==> src/rtl/mastermind_pkg.sv <==
// Shared definitions for the Mastermind game controller: board geometry,
// colour codes, FSM state encoding and a secret/row validity helper.
// Optional feature macro used by the controller: MASTERMIND_FEEDBACK_EN.
package mastermind_pkg;

    localparam int COLS      = 4;
    localparam int ROWS      = 6;
    localparam int SLOT_BITS = 3;
    localparam int ROW_BITS  = COLS * SLOT_BITS;
    localparam int FB_BITS   = 2 * SLOT_BITS;

    localparam logic [2:0] COLOR_EMPTY = 3'd0;
    localparam logic [2:0] COLOR_FIRST = 3'd1;
    localparam logic [2:0] COLOR_LAST  = 3'd6;

    typedef enum logic [2:0] {
        ST_IDLE,
        ST_INPUT,
        ST_CHECK,
        ST_WIN,
        ST_LOSE
    } state_t;

    // True when every slot of a 4-slot code holds a colour (no empty slot).
    function automatic logic codeValid(input logic [ROW_BITS-1:0] code);
        logic ok;
        ok = 1'b1;
        for (int c = 0; c < COLS; c++) begin
            if (code[c*SLOT_BITS +: SLOT_BITS] == COLOR_EMPTY) begin
                ok = 1'b0;
            end
        end
        return ok;
    endfunction

endpackage

==> src/rtl/mastermind_score.sv <==
// Purely combinational Mastermind scorer: black = exact position matches,
// white = colour matches in the wrong position.
module mastermind_score
    import mastermind_pkg::*;
(
    input  logic [ROW_BITS-1:0] guess_i,
    input  logic [ROW_BITS-1:0] secret_i,
    output logic [2:0]          black_o,
    output logic [2:0]          white_o
);

    logic [2:0] blackCnt;
    logic [2:0] matchCnt;
    logic [2:0] guessCnt;
    logic [2:0] secretCnt;

    // Count exact hits, then total colour overlap via per-colour minimum counts.
    always_comb begin
        blackCnt  = '0;
        matchCnt  = '0;
        guessCnt  = '0;
        secretCnt = '0;
        for (int c = 0; c < COLS; c++) begin
            if (guess_i[c*SLOT_BITS +: SLOT_BITS] == secret_i[c*SLOT_BITS +: SLOT_BITS]) begin
                blackCnt = blackCnt + 3'd1;
            end
        end
        for (int k = 1; k <= 6; k++) begin
            guessCnt  = '0;
            secretCnt = '0;
            for (int c = 0; c < COLS; c++) begin
                if (guess_i[c*SLOT_BITS +: SLOT_BITS] == 3'(k)) begin
                    guessCnt = guessCnt + 3'd1;
                end
                if (secret_i[c*SLOT_BITS +: SLOT_BITS] == 3'(k)) begin
                    secretCnt = secretCnt + 3'd1;
                end
            end
            matchCnt = matchCnt + ((guessCnt < secretCnt) ? guessCnt : secretCnt);
        end
        black_o = blackCnt;
        white_o = matchCnt - blackCnt;
    end

endmodule

==> src/rtl/mastermind_game_ctrl.sv <==
// Mastermind game controller: cursor/colour editing of the active guess row,
// one-cycle scoring in CHECK, win/lose detection after six rows.
// Define MASTERMIND_FEEDBACK_EN to drive per-row black/white feedback;
// without it feedback_flat stays zero and only the all-black test is used.
module mastermind_game_ctrl
    import mastermind_pkg::*;
(
    input  logic        clk,
    input  logic        reset,
    input  logic        start,
    input  logic [11:0] secret_code,
    input  logic        btn_left,
    input  logic        btn_right,
    input  logic        btn_color,
    input  logic        btn_place,
    input  logic        btn_submit,
    output logic [71:0] matrix_flat,
    output logic [2:0]  guess_num,
    output logic [1:0]  cursor_index,
    output logic [2:0]  current_color,
    output logic        q_Input,
    output logic [35:0] feedback_flat,
    output logic        win,
    output logic        lose
);

    state_t      state_q, state_d;
    logic [71:0] matrix_q, matrix_d;
    logic [35:0] feedback_q, feedback_d;
    logic [11:0] secret_q, secret_d;
    logic [2:0]  guess_q, guess_d;
    logic [1:0]  cursor_q, cursor_d;
    logic [2:0]  color_q, color_d;
    logic        input_q, win_q, lose_q;

    logic [6:0]  rowBase;
    logic [6:0]  slotBase;
    logic [11:0] activeRow;
    logic        rowFull;
    logic [2:0]  black;
    logic [2:0]  white;
    logic        allBlack;

    assign rowBase   = {4'd0, guess_q} * 7'd12;
    assign slotBase  = rowBase + ({5'd0, cursor_q} * 7'd3);
    assign activeRow = matrix_q[rowBase +: ROW_BITS];
    assign rowFull   = codeValid(activeRow);

    mastermind_score u_score (
        .guess_i  (activeRow),
        .secret_i (secret_q),
        .black_o  (black),
        .white_o  (white)
    );

    assign allBlack = (black == 3'd4);

`ifdef MASTERMIND_FEEDBACK_EN
    logic [5:0] fbBase;
    assign fbBase = {3'd0, guess_q} * 6'd6;
`else
    logic unusedWhite;
    assign unusedWhite = ^white;
`endif

    // Next-state and datapath update: a valid start overrides everything,
    // otherwise the current state decides which button (if any) takes effect.
    always_comb begin
        state_d    = state_q;
        matrix_d   = matrix_q;
        feedback_d = feedback_q;
        secret_d   = secret_q;
        guess_d    = guess_q;
        cursor_d   = cursor_q;
        color_d    = color_q;
        if (start && codeValid(secret_code)) begin
            state_d    = ST_INPUT;
            matrix_d   = '0;
            feedback_d = '0;
            secret_d   = secret_code;
            guess_d    = '0;
            cursor_d   = '0;
            color_d    = COLOR_FIRST;
        end else begin
            case (state_q)
                ST_INPUT: begin
                    if (btn_submit) begin
                        if (rowFull) begin
                            state_d = ST_CHECK;
                        end
                    end else if (btn_place) begin
                        matrix_d[slotBase +: SLOT_BITS] = color_q;
                    end else if (btn_color) begin
                        color_d = (color_q == COLOR_LAST) ? COLOR_FIRST : color_q + 3'd1;
                    end else if (btn_left && !btn_right) begin
                        cursor_d = cursor_q - 2'd1;
                    end else if (btn_right && !btn_left) begin
                        cursor_d = cursor_q + 2'd1;
                    end
                end
                ST_CHECK: begin
`ifdef MASTERMIND_FEEDBACK_EN
                    feedback_d[fbBase +: FB_BITS] = {black, white};
`endif
                    if (allBlack) begin
                        state_d = ST_WIN;
                    end else if (guess_q == 3'(ROWS - 1)) begin
                        state_d = ST_LOSE;
                    end else begin
                        guess_d  = guess_q + 3'd1;
                        cursor_d = '0;
                        color_d  = COLOR_FIRST;
                        state_d  = ST_INPUT;
                    end
                end
                default: begin
                end
            endcase
        end
    end

    // State, board and status flags; reset wins over any pending score.
    always_ff @(posedge clk) begin
        if (reset) begin
            state_q    <= ST_IDLE;
            matrix_q   <= '0;
            feedback_q <= '0;
            secret_q   <= '0;
            guess_q    <= '0;
            cursor_q   <= '0;
            color_q    <= COLOR_FIRST;
            input_q    <= 1'b0;
            win_q      <= 1'b0;
            lose_q     <= 1'b0;
        end else begin
            state_q    <= state_d;
            matrix_q   <= matrix_d;
            feedback_q <= feedback_d;
            secret_q   <= secret_d;
            guess_q    <= guess_d;
            cursor_q   <= cursor_d;
            color_q    <= color_d;
            input_q    <= (state_d == ST_INPUT);
            win_q      <= (state_d == ST_WIN);
            lose_q     <= (state_d == ST_LOSE);
        end
    end

    assign matrix_flat   = matrix_q;
    assign feedback_flat = feedback_q;
    assign guess_num     = guess_q;
    assign cursor_index  = cursor_q;
    assign current_color = color_q;
    assign q_Input       = input_q;
    assign win           = win_q;
    assign lose          = lose_q;

endmodule

==> config.mk <==
export PLATFORM = ihp-sg13g2
export DESIGN_NAME = mastermind_game_ctrl
export DESIGN_NICKNAME = d
export VERILOG_FILES = /design/src/rtl/mastermind_pkg.sv /design/src/rtl/mastermind_score.sv /design/src/rtl/mastermind_game_ctrl.sv
export SDC_FILE = /design/constraint.sdc
export NUM_CORES = 1
export LEC_CHECK = 0
export BUFFER_PORTS_ARGS = -buffer_cell sg13g2_buf_2
export CORE_ASPECT_RATIO = 1.2
export CORE_MARGIN = 18
export CORE_UTILIZATION = 35
export CTS_CLUSTER_DIAMETER = 50
export DETAILED_ROUTE_END_ITERATION = 6
export GPL_ROUTABILITY_DRIVEN = 0
export MAX_ROUTING_LAYER = Metal4
export PLACE_DENSITY = 0.58
export SLEW_MARGIN = 20
export SYNTH_ARGS = -nofsm -noshare
export SYNTH_HDL_FRONTEND = slang
export SYNTH_SLANG_ARGS = --single-unit
==> constraint.sdc <==
create_clock -name clk -period 2.2 [get_ports clk]
set_input_delay 0.44 -clock clk [delete_from_list [all_inputs] [get_ports clk]]
set_output_delay 0.44 -clock clk [all_outputs]
set_load 0.03 [all_outputs]
Word level (Yosys, flattened, before mapping)
Index checks and enable logic that the tools add are counted.
{ "word_totals": {"ff_bits": 98, "wordCells": 98} }
{ "classes": {"n_addsub": 9, "multipliers": 2, "n_eq_ne": 19, "n_shift": 3, "muxes": 34, "bitwise_logic": 3, "reduce_logical": 19} }
{ "op_table": {"columns": ["op", "count"], "rows": [
  ["$bwmux W72", 1],
  ["$shift A3 B9 Y72 const A", 1],
  ["$shiftx A3 B9 Y72", 1],
  ["$shiftx A72 B8 Y12", 1],
  ["$mux W3", 14],
  ["$logic_not A3 Y1", 8],
  ["$mux W2", 7],
  ["$add A3 B1 Y3 const B", 4],
  ["$eq A3 B3 Y1", 4],
  ["$eq A3 B3 Y1 const B", 4],
  ["$ne A2 B2 Y1 const B", 6],
  ["$pmux W3 S2", 2],
  ["$mux W1", 9],
  ["$neg A7 Y9", 1],
  ["$add A7 B4 Y7", 1],
  ["$reduce_and A7 Y1", 1],
  ["$eq A3 B1 Y1 const B", 2],
  ["$eq A3 B2 Y1 const B", 2],
  ["$reduce_and A3 Y1", 2],
  ["$reduce_and A6 Y1", 1],
  ["$mul A3 B2 Y5 const B", 1],
  ["$mul A2 B2 Y4 const B", 1],
  ["$pmux W2 S2", 1],
  ["$logic_and A1 B1 Y1", 3],
  ["8 further kinds", 11]
]} }

Depth between registers and ports, before layout
Gate-level depths: netlist (run 1).
{ "depth": {"ltp_word": 15, "depth_mapped": 13} }

Modules after synthesis
Synthesis (run 1) repeated with hierarchy kept, for this count alone.
{ "unflattened": {"cells_unflattened": 1154, "area_unflattened_um2": 15433.9} }
{ "modules_own_cells": {"columns": ["mod", "instances", "cells_per_inst", "area_each_um2", "seq_area_each_um2"], "rows": [
  ["mastermind_game_ctrl", 1, 725, 10960.3, 4800.9],
  ["mastermind_score", 1, 429, 4473.6, 0.0]
]} }

Worst setup path after synthesis (run 1)
Ideal clock, no wire load.
{ "synth_path": {"kind": "register -> register", "from": "register guess_q[1] (netlist: guess_num[1])", "to": "register win_q (netlist: win)", "setup_ps": 137, "t_arrival_ps": 1623, "t_required_ps": 2063, "path_slack_ps": 440, "stages_incl_launch_ff": 12, "n_path_buf": 3, "period_less_slack_ps": 1760, "path_cell_list": "dfrbpq_1 > buf_16 > buf_16 > mux2_1 > a22oi_1 > nand3_1 > a221oi_1 > nand4_1 > o21ai_1 > buf_8 > nand2_2 > nor4_2"} }
{ "synth_between": {"elab_chain_cells": 15, "word_cells_on_any_way": 30, "classes_between": "3 x add/sub; 1 x mul; 7 x eq/ne; 1 x shift; 14 x mux; 4 x reduce/logical"} }
{ "synth_lines": {"columns": ["element", "line", "text"], "rows": [
  ["start, declared", "mastermind_game_ctrl.sv:31", "logic [2:0] guess_q, guess_d;"],
  ["start signal, assigned", "mastermind_game_ctrl.sv:140", "guess_q <= guess_d;"],
  ["$mul A3 B2 Y5", "mastermind_game_ctrl.sv:44", "assign rowBase = {4'd0, guess_q} * 7'd12;"],
  ["$shiftx A72 B8 Y12", "mastermind_game_ctrl.sv:46", "assign activeRow = matrix_q[rowBase +: ROW_BITS];"],
  ["$eq A3 B3 Y1", "mastermind_score.sv:24", "if (guess_i[c*SLOT_BITS +: SLOT_BITS] == secret_i[c*SLOT_BITS +: SLOT_BITS]) begin"],
  ["$mux W1", "mastermind_score.sv:24", null],
  ["$add A1 B1 Y2", "mastermind_score.sv:25", "blackCnt = blackCnt + 3'd1;"],
  ["$mux W3", "mastermind_score.sv:24", null],
  ["$add A3 B1 Y3", "mastermind_score.sv:25", null],
  ["$mux W3", "mastermind_score.sv:24", null],
  ["$add A3 B1 Y3", "mastermind_score.sv:25", null],
  ["$mux W3", "mastermind_score.sv:24", null],
  ["$eq A3 B3 Y1", "mastermind_game_ctrl.sv:56", "assign allBlack = (black == 3'd4);"],
  ["$mux W3", "mastermind_game_ctrl.sv:105", "if (allBlack) begin"],
  ["$pmux W3 S2 *", "mastermind_game_ctrl.sv:85", "case (state_q)"],
  ["$mux W3 *", "mastermind_game_ctrl.sv:76", "if (start && codeValid(secret_code)) begin"],
  ["$eq A3 B2 Y1 *", "mastermind_game_ctrl.sv:144", "win_q <= (state_d == ST_WIN);"],
  ["end signal, assigned", "mastermind_game_ctrl.sv:144", null],
  ["end, declared", "mastermind_game_ctrl.sv:34", "logic input_q, win_q, lose_q;"]
]} }
Every way passes the cells marked *; elsewhere a longest branch is shown, timed or not.
A chain may end at the register's enable or synchronous reset.

Final worst setup path (run 1)
{ "layout_path": {"from": "register guess_q[1] (netlist: guess_num[1])", "to": "register input_q (netlist: q_Input)"} }
{ "layout_between": {"elab_chain_cells": 15, "word_cells_on_any_way": 30, "classes_between": "3 x add/sub; 1 x mul; 7 x eq/ne; 1 x shift; 14 x mux; 4 x reduce/logical"} }
{ "layout_lines": {"columns": ["element", "line", "text"], "rows": [
  ["$mul A3 B2 Y5", "mastermind_game_ctrl.sv:44", null],
  ["$shiftx A72 B8 Y12", "mastermind_game_ctrl.sv:46", null],
  ["$eq A3 B3 Y1", "mastermind_score.sv:24", null],
  ["$mux W1", "mastermind_score.sv:24", null],
  ["$add A1 B1 Y2", "mastermind_score.sv:25", null],
  ["$mux W3", "mastermind_score.sv:24", null],
  ["$add A3 B1 Y3", "mastermind_score.sv:25", null],
  ["$mux W3", "mastermind_score.sv:24", null],
  ["$add A3 B1 Y3", "mastermind_score.sv:25", null],
  ["$mux W3", "mastermind_score.sv:24", null],
  ["$eq A3 B3 Y1", "mastermind_game_ctrl.sv:56", null],
  ["$mux W3", "mastermind_game_ctrl.sv:105", null],
  ["$pmux W3 S2 *", "mastermind_game_ctrl.sv:85", null],
  ["$mux W3 *", "mastermind_game_ctrl.sv:76", null],
  ["$eq A3 B1 Y1 *", "mastermind_game_ctrl.sv:143", "input_q <= (state_d == ST_INPUT);"],
  ["end signal, assigned", "mastermind_game_ctrl.sv:143", null],
  ["end, declared", "mastermind_game_ctrl.sv:34", null]
]} }
Marked as above.

==> reports/qor.yml, run 1 <==
run_status:
  status: "complete, but fails checks"
  violations: "fanout limit"
pwr:
  internal-power_mw: 3.60
  pwr-share-seq_pct: 56.4
  combPwrFrac_pct: 4.7
  p_leak_nw: 1190
  p_clk_share_pct: 38.9
  power.density_nw_per_um2: 308
  ir_drop_v: 0.00570
  power.switching_mw: 0.723
  p_sw_share_pct: 16.7
layout:
  regArea_um2: 4800
  final_cells: 1044
  multi_input_area_um2: 5650
  layout.nets: 1052
  diodes: 0
  utilization_pct: 43.4
  drive_gt1_share_pct: 13.7
  syn2layout_area_growth_pct: 22.6
  n_fill_cell: 2079
floorplanning:
  core_area_um2: 32400
  die-area_um2: 47100
  tap_cells: 0
  io-pin-count: 139
  start_util_pct: 35.4
  die_h_um: 234
  std_cell_rows: 52
  fp.dieW_um: 201
yosys:
  avgSynthCellArea_um2: 14.8
  ys_seq_area_share_pct: 41.9
  syn_area_um2: 11400
  synthXorXnorAreaFrac_pct: 1.90
  synth_comb_area_leader: "simple AND/OR/NAND/NOR gates"
  synth_cell_type_count: 38
  synth_compound_area_share_pct: 12.8
  synth_seq_cells: 98
  synthCells: 771
  synthSimpleGateAreaFrac_pct: 26.0
  yosys_warnings: 1
  synth_mux_area_share_pct: 8.57
critical_path:
  r2r_end: "q_Input$_SDFF_PP0_"
  worstPathArrival_ps: 2180
  worst_r2r_path_depth: 11
  r2r_setup_slack_ps: 180
  cp.required_ps: 2360
  startpoint: "guess_num[1]$_SDFFE_PP0P_"
  critPathLaunchType: "flop"
  r2r-start: "guess_num[1]$_SDFFE_PP0P_"
  crit_fanout: 8
  worstSetupEndpointType: "flop"
  critical_path_class: "flop to flop"
worst_hold_path:
  min_path_cells: 2
  whs_endpoint: "matrix_flat[4]$_SDFFE_PP0P_"
  holdCritStartpoint: "matrix_flat[4]$_SDFFE_PP0P_"
  min_path_type: "flop to flop"
grt:
  grt_pass1_wl_um: 47500
  grt_max_degree: 17
  track_usage_pct: 12.7
  grt_pass1_vias: 6254
  antenna_found_initial: 0
  overflow: 0
timing:
  drv_fanout: 1
  period_share_pct: 92.0
  tns_ps: 0
  slew_viol_final: 0
  rsz0062_at_grt: "no"
  setup-violations-final: 0
  skew_ps: 8.75
  relSlewSlack_pct: 78.1
  final.min_clock_period_ps: 2020
  tightest_slew_ps: 550
  hold_viol: 0
  fmax_ghz: 0.494
detailed_routing:
  ant_nets: 0
  vias: 6149
  drt_wl_total_um: 32400
  drtIter0Drc: 359
  drc: 0
  wl_per_cell_um: 31.1
  firstDrtPassIters: 4
  viasPerCell: 5.89
run:
  max-cap-violations: 0
clocking:
  cts_tree: "built"
  cts.sinks: 98
  numCtsBuffers: 17
  clock_latency_ps: 310
  hold_buffers: 0
  clock_path_buffers: 2
  cts_max_level: 4
  root_buffer: "buf_8"
  clk_transition_reported_paths_ps: 30
place:
  dpl.hpwl_um: 27200
  io_buffer_count: 102
  dp_cells: 1012
registers in the layout (all words and copies together), names as in the netlist:
register,count
state_q,3
matrix_flat,72
lose,1
win,1
q_Input,1
current_color,3
guess_num,3
cursor_index,2
secret_q,12
layout make-up:
type	count	area share (%)
multi-input combinational	564	40.2
timing repair buffer	201	12.1
clock buffer	17	5.34
clock inverter	14	0.543
inverter	16	0.633
sequential	98	34.2
tie	134	6.93
cells in the final DEF, fill, tap and decap left out, drive strengths merged, types with 27 or more instances in the layout:
master / count
inv: 30
tiehi: 98
mux2: 52
buf: 218
nand2: 80
nor2b: 36
tielo: 36
nor2: 84
a21oi: 72
o21ai: 42
nand3: 38
dfrbpq: 98
nand2b: 27
synthesized netlist by cell type:
master,instances,area (µm²)
a21oi_1,72,653
nand2_1,78,566
buf_4,5,72.6
xor2_1,2,29.0
or2_1,8,72.6
nor4_2,1,21.8
buf_2,7,63.5
nand3b_1,3,38.1
nor4_1,5,54.4
nor2_1,77,559
tiehi,1,7.26
nand2b_1,27,245
tielo,1,7.26
nand3_1,38,345
dfrbpq_1,98,4800
or3_1,2,25.4
and2_1,20,181
nor2b_1,35,318
a21o_1,10,127
buf_16,2,90.7
nor2_2,7,76.2
and3_1,6,76.2
mux4_1,1,38.1
inv_1,15,81.6
or4_1,3,43.5
nor3_1,24,218
o21ai_1,42,381
nand4_1,7,76.2
buf_1,70,508
and4_1,2,29.0
a221oi_1,6,87.1
mux2_1,52,943
a22oi_1,20,217
nor2b_2,1,12.7
inv_2,1,7.26
xnor2_1,13,189
nand2_2,2,21.8
buf_8,7,165
through the flow:
| step | total power [mW] | hold WS (ps) | area (µm²) | setup WS [ps] |
|---|---|---|---|---|
| after floorplan | 2.62 | 357 | 12400 | 440 |
| after global placement | 2.66 | 305 | 13200 | -161 |
| after detailed placement | 2.66 | 310 | 13200 | -69.6 |
| after CTS | 4.35 | 319 | 14000 | 102 |
| after global routing | 4.45 | 332 | 14000 | 11.1 |
| final | 4.33 | 316 | 14000 | 175 |
power by group through the flow:
stage               Sequential [mW]  Combinational, mW  Clock [mW]
global placement               2.46              0.197           0
floorplan                      2.46              0.156           0
global route                   2.44              0.226        1.79
CTS                            2.44              0.197        1.72
finish                         2.44              0.203        1.68
detailed placement             2.46              0.196           0
cells by family (layout without fill, tap and decap cells):
| family | Yosys count | after routing |
|---|---|---|
| AO/OA/AOI/OAI | 150 | 150 |
| XOR/XNOR | 15 | 15 |
| AND/OR/NAND/NOR | 346 | 346 |
| other | 2 | 134 |
| flip-flops | 98 | 98 |
| buffers and inverters | 107 | 248 |
| multiplexers | 53 | 53 |
per-layer routing:
metal	track usage, %	vias up	wire length, µm
Metal5	-	-	0
Metal1	-	3085	-
Metal3	14.6	195	14400
Metal4	0.230	0	1710
Metal2	22.8	2869	16300
worst max-delay path by stage:
stage / end / slack (ps) / depth (start not counted)
after floorplan: win$_SDFF_PP0_ / 440 / 11
after global placement: matrix_flat[62]$_SDFFE_PP0P_ / -160 / 8
after detailed placement: matrix_flat[62]$_SDFFE_PP0P_ / -70 / 8
after CTS: guess_num[0]$_SDFFE_PP0P_ / 100 / 11
after global routing: matrix_flat[62]$_SDFFE_PP0P_ / 10 / 11
final: q_Input$_SDFF_PP0_ / 180 / 11
worst max-delay path, cell delays in order (launching register included):
cell and delay [ps]:
dfrbpq_1 220, buf_2 160, buf_2 180, mux2_1 210
a22oi_1 160, or2_1 110, and3_1 110, nand4_1 150
buf_1 120, nor2_2 100, a221oi_1 180, nor4_1 190
repair_timing:
| item | in CTS | in global routing |
|---|---|---|
| setup endpoints to repair | 0 | 7 |
| setup buffers | 0 | 1 |
| gates resized for setup | 0 | 2 |
No activity file was read; power rests on OpenSTA's default activity.
==> inputs of run 2 (changes only) <==
- PLACE_DENSITY: 0.58 -> 0.61
- SETUP_SLACK_MARGIN: unset -> 0.2
==> reports/qor.yml, run 2 (same netlist as run 1, synthesis figures left out) <==
run_status:
  status: "complete, but fails checks"
  violations: "fanout limit"
clocking:
  hold_buffers: 0  # unchanged
  cts_max_level: 4  # unchanged
  numCtsBuffers: 17  # unchanged
  clk_transition_reported_paths_ps: 30  # about the same
  clock_path_buffers: 2  # unchanged
  clock_latency_ps: 320  # about the same
  cts.sinks: 98  # unchanged
  cts_tree: "built"
  root_buffer: "buf_8"
grt:
  track_usage_pct: 12.4  # -0.25 points
  grt_max_degree: 17  # unchanged
  grt_pass1_wl_um: 46600  # -2.0%
  antenna_found_initial: 0  # unchanged
  grt_pass1_vias: 6227  # -0.43%
  overflow: 0  # unchanged
pwr:
  ir_drop_v: 0.0165  # +190%
  pwr-share-seq_pct: 56.2  # -0.2 points
  internal-power_mw: 3.61  # +0.11%
  p_leak_nw: 1190  # -0.23%
  power.switching_mw: 0.732  # +1.3%
  p_sw_share_pct: 16.9  # +0.16 points
  total_power_mw: 4.34  # +0.31%
  p_clk_share_pct: 39.1  # +0.2 points
  power.density_nw_per_um2: 307  # -0.34%
  combPwrFrac_pct: 4.7  # about the same
detailed_routing:
  drt_wl_total_um: 32100  # -1.2%
  wl_metal4_um: 1780  # +4.3%
  ant_nets: 0  # unchanged
  drc: 0  # unchanged
  viasPerCell: 5.90  # +0.25%
  vias: 6170  # +0.34%
  wl_per_cell_um: 30.7  # -1.3%
  drtIter0Drc: 495  # +38%
  firstDrtPassIters: 4  # unchanged
  wl_metal3_um: 14300  # -0.52%
  wl_metal2_um: 15900  # -2.3%
place:
  io_buffer_count: 102  # unchanged
  dpl.hpwl_um: 26300  # -3.3%
  dp_cells: 1001  # -1.1%
critical_path:
  cp_slowest_stage_delay_ps: 270  # +50 ps
  crit_top_cell: "buf_2"
  worstPathArrival_ps: 2080  # -100 ps
  r2r_end: "lose$_SDFF_PP0_"
  worstPathBufferInverterCount: 3  # unchanged
  r2r_setup_slack_ps: 310  # +130 ps
  cp.required_ps: 2390  # +30 ps
  r2r-start: "guess_num[1]$_SDFFE_PP0P_"
  critical_path_class: "flop to flop"
  crit_chain: "buf_2, buf_2, mux2_2, a22oi_1, a21o_1, a21oi_1, nand4_1, buf_1, nor2_2, a221oi_1, and4_1"
  worst_r2r_path_depth: 11  # unchanged
  worstSetupEndpointType: "flop"
  crit_cells: 11  # unchanged
  crit_path_top_delay_cell: "a221oi_1"
  crit_fanout: 5  # -3
  critPathLaunchType: "flop"
  path_delay_family: "compound AO/OA/AOI/OAI gates"
run:
  max-cap-violations: 0  # unchanged
layout:
  drive_gt1_share_pct: 15.7  # +2.0 points
  n_fill_cell: 2068  # -0.53%
  layout_commonest_cell: "buf_2"
  utilization_pct: 43.6  # +0.28 points
  final_cell_mix: "buf_2, tiehi, dfrbpq_1"
  diodes: 0  # unchanged
  largest_register_ffs: 72  # unchanged
  syn2layout_area_growth_pct: 23.4
  final_cells: 1045  # +0.096%
  layout.nets: 1053  # +0.095%
floorplanning:
  die-area_um2: 47100  # unchanged
  fp.dieW_um: 201  # unchanged
  start_util_pct: 35.4  # unchanged
  std_cell_rows: 52  # unchanged
  core_area_um2: 32400  # unchanged
  io-pin-count: 139  # unchanged
  tap_cells: 0  # unchanged
  die_h_um: 234  # unchanged
timing:
  final.min_clock_period_ps: 1890  # -131 ps
  drv_fanout: 1  # unchanged
  relSlewSlack_pct: 79.4  # +1.4 points
  skew_ps: 16.1  # +7.34 ps
  tightest_slew_ps: 515  # -34.0 ps
  rsz0062_at_grt: "no"
  slew_viol_final: 0  # unchanged
  fmax_ghz: 0.528  # +6.9%
  setup-violations-final: 0  # unchanged
  hold_viol: 0  # unchanged
  period_share_pct: 86.1  # -6.0 points
  tns_ps: 0  # unchanged
  hold_ws_ps: 314  # -2.07 ps
worst_hold_path:
  holdCritStartpoint: "matrix_flat[19]$_SDFFE_PP0P_"
  min_path_cells: 2  # unchanged
  min_path_type: "flop to flop"
  whs_endpoint: "matrix_flat[19]$_SDFFE_PP0P_"
run 2: timing repair:
action | CTS | global route
pin swaps | 2 | 11
setup buffers | 1 | 12
gates cloned | 0 | 0
gates resized for setup | 2 | 14
setup endpoints to repair | 10 | 19
run 2: metal layers:
layer | part of all wire, % | vias to the layer above | global-route usage (%)
Metal5 | 0 | - | -
Metal4 | 5.6 | 0 | 0.469
Metal3 | 45 | 237 | 14.5
Metal2 | 50 | 2847 | 21.9
Metal1 | - | 3086 | -
run 2: area by class of cell:
cell class	count	area [µm²]	share of cell area, %
Multi-Input combinational cell	564	5660	40.1
Tie cell	134	973	6.89
Timing Repair Buffer	202	1780	12.6
Clock inverter	14	76.2	0.539
Clock buffer	17	749	5.31
Inverter	16	88.9	0.629
Sequential cell	98	4800	34.0
run 2: tightest hold or removal path, stage by stage, from the launching register on:
cell      delay (ps)
dfrbpq_1         190
nand2_1           40
a21oi_1           50
run 2: worst max path at each step:
stage,from,to,slack [ps]
2_1_floorplan,guess_num[1]$_SDFFE_PP0P_,win$_SDFF_PP0_,440
3_3_place_gp,guess_num[1]$_SDFFE_PP0P_,guess_num[1]$_SDFFE_PP0P_,100
4_1_cts,guess_num[1]$_SDFFE_PP0P_,lose$_SDFF_PP0_,220
3_5_place_dp,guess_num[1]$_SDFFE_PP0P_,guess_num[1]$_SDFFE_PP0P_,80
6_report,guess_num[1]$_SDFFE_PP0P_,lose$_SDFF_PP0_,310
5_1_grt,guess_num[0]$_SDFFE_PP0P_,lose$_SDFF_PP0_,200
run 2: power by group through the flow:
stage | sequential [mW] | combinational, mW | clock (mW)
global placement | 2.46 | 0.196 | 0
global route | 2.44 | 0.225 | 1.80
finish | 2.44 | 0.205 | 1.70
detailed placement | 2.46 | 0.198 | 0
floorplan | 2.46 | 0.156 | 0
CTS | 2.44 | 0.199 | 1.72
run 2: through the flow:
stage / instance area, µm² / setup slack, ps
floorplan: 12400 / 440
global placement: 13100 / 96.9
detailed placement: 13100 / 77.9
CTS: 14000 / 224
global route: 14100 / 197
finish: 14100 / 306
==> inputs of run 3 (changes only) <==
--- a/config.mk
+++ b/config.mk
@@ -7,5 +7,5 @@
 export LEC_CHECK = 0
 export BUFFER_PORTS_ARGS = -buffer_cell sg13g2_buf_2
-export CORE_ASPECT_RATIO = 1.2
+export CORE_ASPECT_RATIO = 1.4
 export CORE_MARGIN = 18
 export CORE_UTILIZATION = 35
==> constraint.sdc (replaced) <==
create_clock -name clk -period 2.2 [get_ports clk]
set_input_delay 0.44 -clock clk [delete_from_list [all_inputs] [get_ports clk]]
set_output_delay 0.44 -clock clk [all_outputs]
set_load 0.1 [all_outputs]
==> reports/qor.yml, run 3 (same netlist as run 1, synthesis figures left out) <==
clocking:
  clock_latency_ps: 310  # about the same
  cts_max_level: 4  # unchanged
  root_buffer: "buf_8"
  cts.sinks: 98  # unchanged
  clock_path_buffers: 2  # unchanged
  cts_tree: "built"
  numCtsBuffers: 17  # unchanged
  clk_transition_reported_paths_ps: 30  # about the same
  hold_buffers: 0  # unchanged
critical_path:
  path_delay_family: "buffers and inverters"
  critical_path_class: "flop to flop"
  worstPathBufferInverterCount: 4  # +1
  cp.required_ps: 2370  # -20 ps
  r2r-start: "guess_num[1]$_SDFFE_PP0P_"
  crit_fanout: 8  # +3
  worstSetupEndpointType: "flop"
  r2r_setup_slack_ps: 290  # about the same
  worst_r2r_path_depth: 12  # +1
  startpoint: "guess_num[1]$_SDFFE_PP0P_"
  worstPathArrival_ps: 2070  # about the same
  critPathLaunchType: "flop"
  r2r_end: "q_Input$_SDFF_PP0_"
  crit_cells: 12  # +1
  crit_path_top_delay_cell: "dfrbpq_2"
  cp_slowest_stage_delay_ps: 220  # -50 ps
  crit_chain: "buf_4, buf_4, mux2_1, a22oi_1, nand3_1, a21oi_1, nand4_1, buf_2, nor2_2, a221oi_1, buf_2, nor4_2"
  crit_end: "q_Input$_SDFF_PP0_"
timing:
  drv_fanout: 1  # unchanged
  tns_ps: 0  # unchanged
  final.min_clock_period_ps: 1910  # +13.9 ps
  fmax_ghz: 0.524  # -0.73%
  tightest_slew_ps: 399  # -117 ps
  slew_viol_final: 0  # unchanged
  rsz0062_at_grt: "yes"
  skew_ps: 9.07  # -7.03 ps
  relSlewSlack_pct: 84.1  # +4.6 points
  period_share_pct: 86.7  # +0.63 points
  setup-violations-final: 0  # unchanged
  hold_viol: 0  # unchanged
  hold_ws_ps: 306  # -7.84 ps
layout:
  layout_commonest_cell: "buf_2"
  final_cell_mix: "buf_2, tiehi, dfrbpq_1"
  diodes: 0  # unchanged
  regArea_um2: 4800  # about the same
  n_fill_cell: 2015  # -2.6%
  multi_input_area_um2: 5680  # +0.32%
  layout.nets: 1055  # +0.19%
  drive_gt1_share_pct: 15.2  # -0.51 points
  largest_register_ffs: 72  # unchanged
  syn2layout_area_growth_pct: 23.5
detailed_routing:
  firstDrtPassIters: 5  # +1
  wl_per_cell_um: 31.4  # +2.4%
  viasPerCell: 6.02  # +2.0%
  ant_nets: 0  # unchanged
  drtIter0Drc: 370  # -25%
  vias: 6308  # +2.2%
  drc: 0  # unchanged
  drt_wl_total_um: 32900  # +2.6%
grt:
  grt_pass1_wl_um: 47900  # +2.8%
  overflow: 0  # unchanged
  track_usage_pct: 12.9  # +0.48 points
  antenna_found_initial: 0  # unchanged
  grt_max_degree: 17  # unchanged
  grt_pass1_vias: 6372  # +2.3%
floorplanning:
  start_util_pct: 35.5  # +0.17 points
  fp.dieW_um: 189  # -6.1%
  tap_cells: 0  # unchanged
  die_h_um: 250  # +6.8%
  core_area_um2: 32200  # -0.47%
  die-area_um2: 47200  # +0.28%
  std_cell_rows: 56  # +7.7%
  io-pin-count: 139  # unchanged
place:
  dpl.hpwl_um: 27300  # +4.1%
  io_buffer_count: 102  # unchanged
run:
  max-cap-violations: 0  # unchanged
worst_hold_path:
  min_path_type: "flop to flop"
run_status:
  status: "complete, but fails checks"
  violations: "fanout limit"
pwr:
  p_leak_nw: 1190  # -0.17%
  ir_drop_v: 0.00405  # -75%
  power.density_nw_per_um2: 314  # +2.1%
run 3: metrics by stage:
stage	util [%]	cells	cell area (µm²)	setup slack [ps]	total power, mW
2_1_floorplan	-	903	12400	266	2.71
3_3_place_gp	40.9	1007	13200	185	2.75
3_5_place_dp	40.9	1007	13200	171	2.75
4_1_cts	43.5	1038	14000	203	4.45
5_1_grt	43.9	1047	14100	158	4.56
6_report	43.9	1047	14100	292	4.44
run 3: area by class of cell:
type / count / area share [%]
multi-input cells: 564 / 40.2
flip-flops and latches: 98 / 34.0
repair buffers: 204 / 12.5
tie cells: 134 / 6.88
clock buffers: 17 / 5.30
inverters: 16 / 0.642
clock inverters: 14 / 0.539
run 3: tightest hold or removal path, delay by kind of cell (launching register included):
family	cells	cell delay, ps
AOI/OAI and AO/OA	1	40
DFF	1	190
and+or+nand+nor	1	40
run 3: worst min-delay path by stage:
stage	startpoint	end	slack (ps)	depth (start not counted)
3_3_place_gp	matrix_flat[56]$_SDFFE_PP0P_	matrix_flat[56]$_SDFFE_PP0P_	320	2
2_1_floorplan	state_q[1]$_SDFF_PP0_	q_Input$_SDFF_PP0_	360	3
3_5_place_dp	matrix_flat[17]$_SDFFE_PP0P_	matrix_flat[17]$_SDFFE_PP0P_	300	2
5_1_grt	matrix_flat[17]$_SDFFE_PP0P_	matrix_flat[17]$_SDFFE_PP0P_	320	2
6_report	matrix_flat[17]$_SDFFE_PP0P_	matrix_flat[17]$_SDFFE_PP0P_	310	2
4_1_cts	matrix_flat[17]$_SDFFE_PP0P_	matrix_flat[17]$_SDFFE_PP0P_	310	2
run 3: layer usage:
layer	track usage (%)	vias up	wire length, µm
Metal2	22.7	2936	15900
Metal4	1.75	0	2780
Metal5	-	-	0
Metal1	-	3083	-
Metal3	13.9	289	14200
run 3: what timing repair did:
item | in CTS | in global routing
gates cloned | 0 | 0
resized for setup | 3 | 11
setup buffers | 0 | 9
endpoints found under the setup margin | 2 | 23
pin swaps | 1 | 7
run 3: power breakdown:
part	internal [mW]	switching [mW]	total (mW)
sequential	2.43	0.00975	2.44
clock	1.11	0.589	1.70
combinational	0.0690	0.229	0.298
total	3.61	0.828	4.44
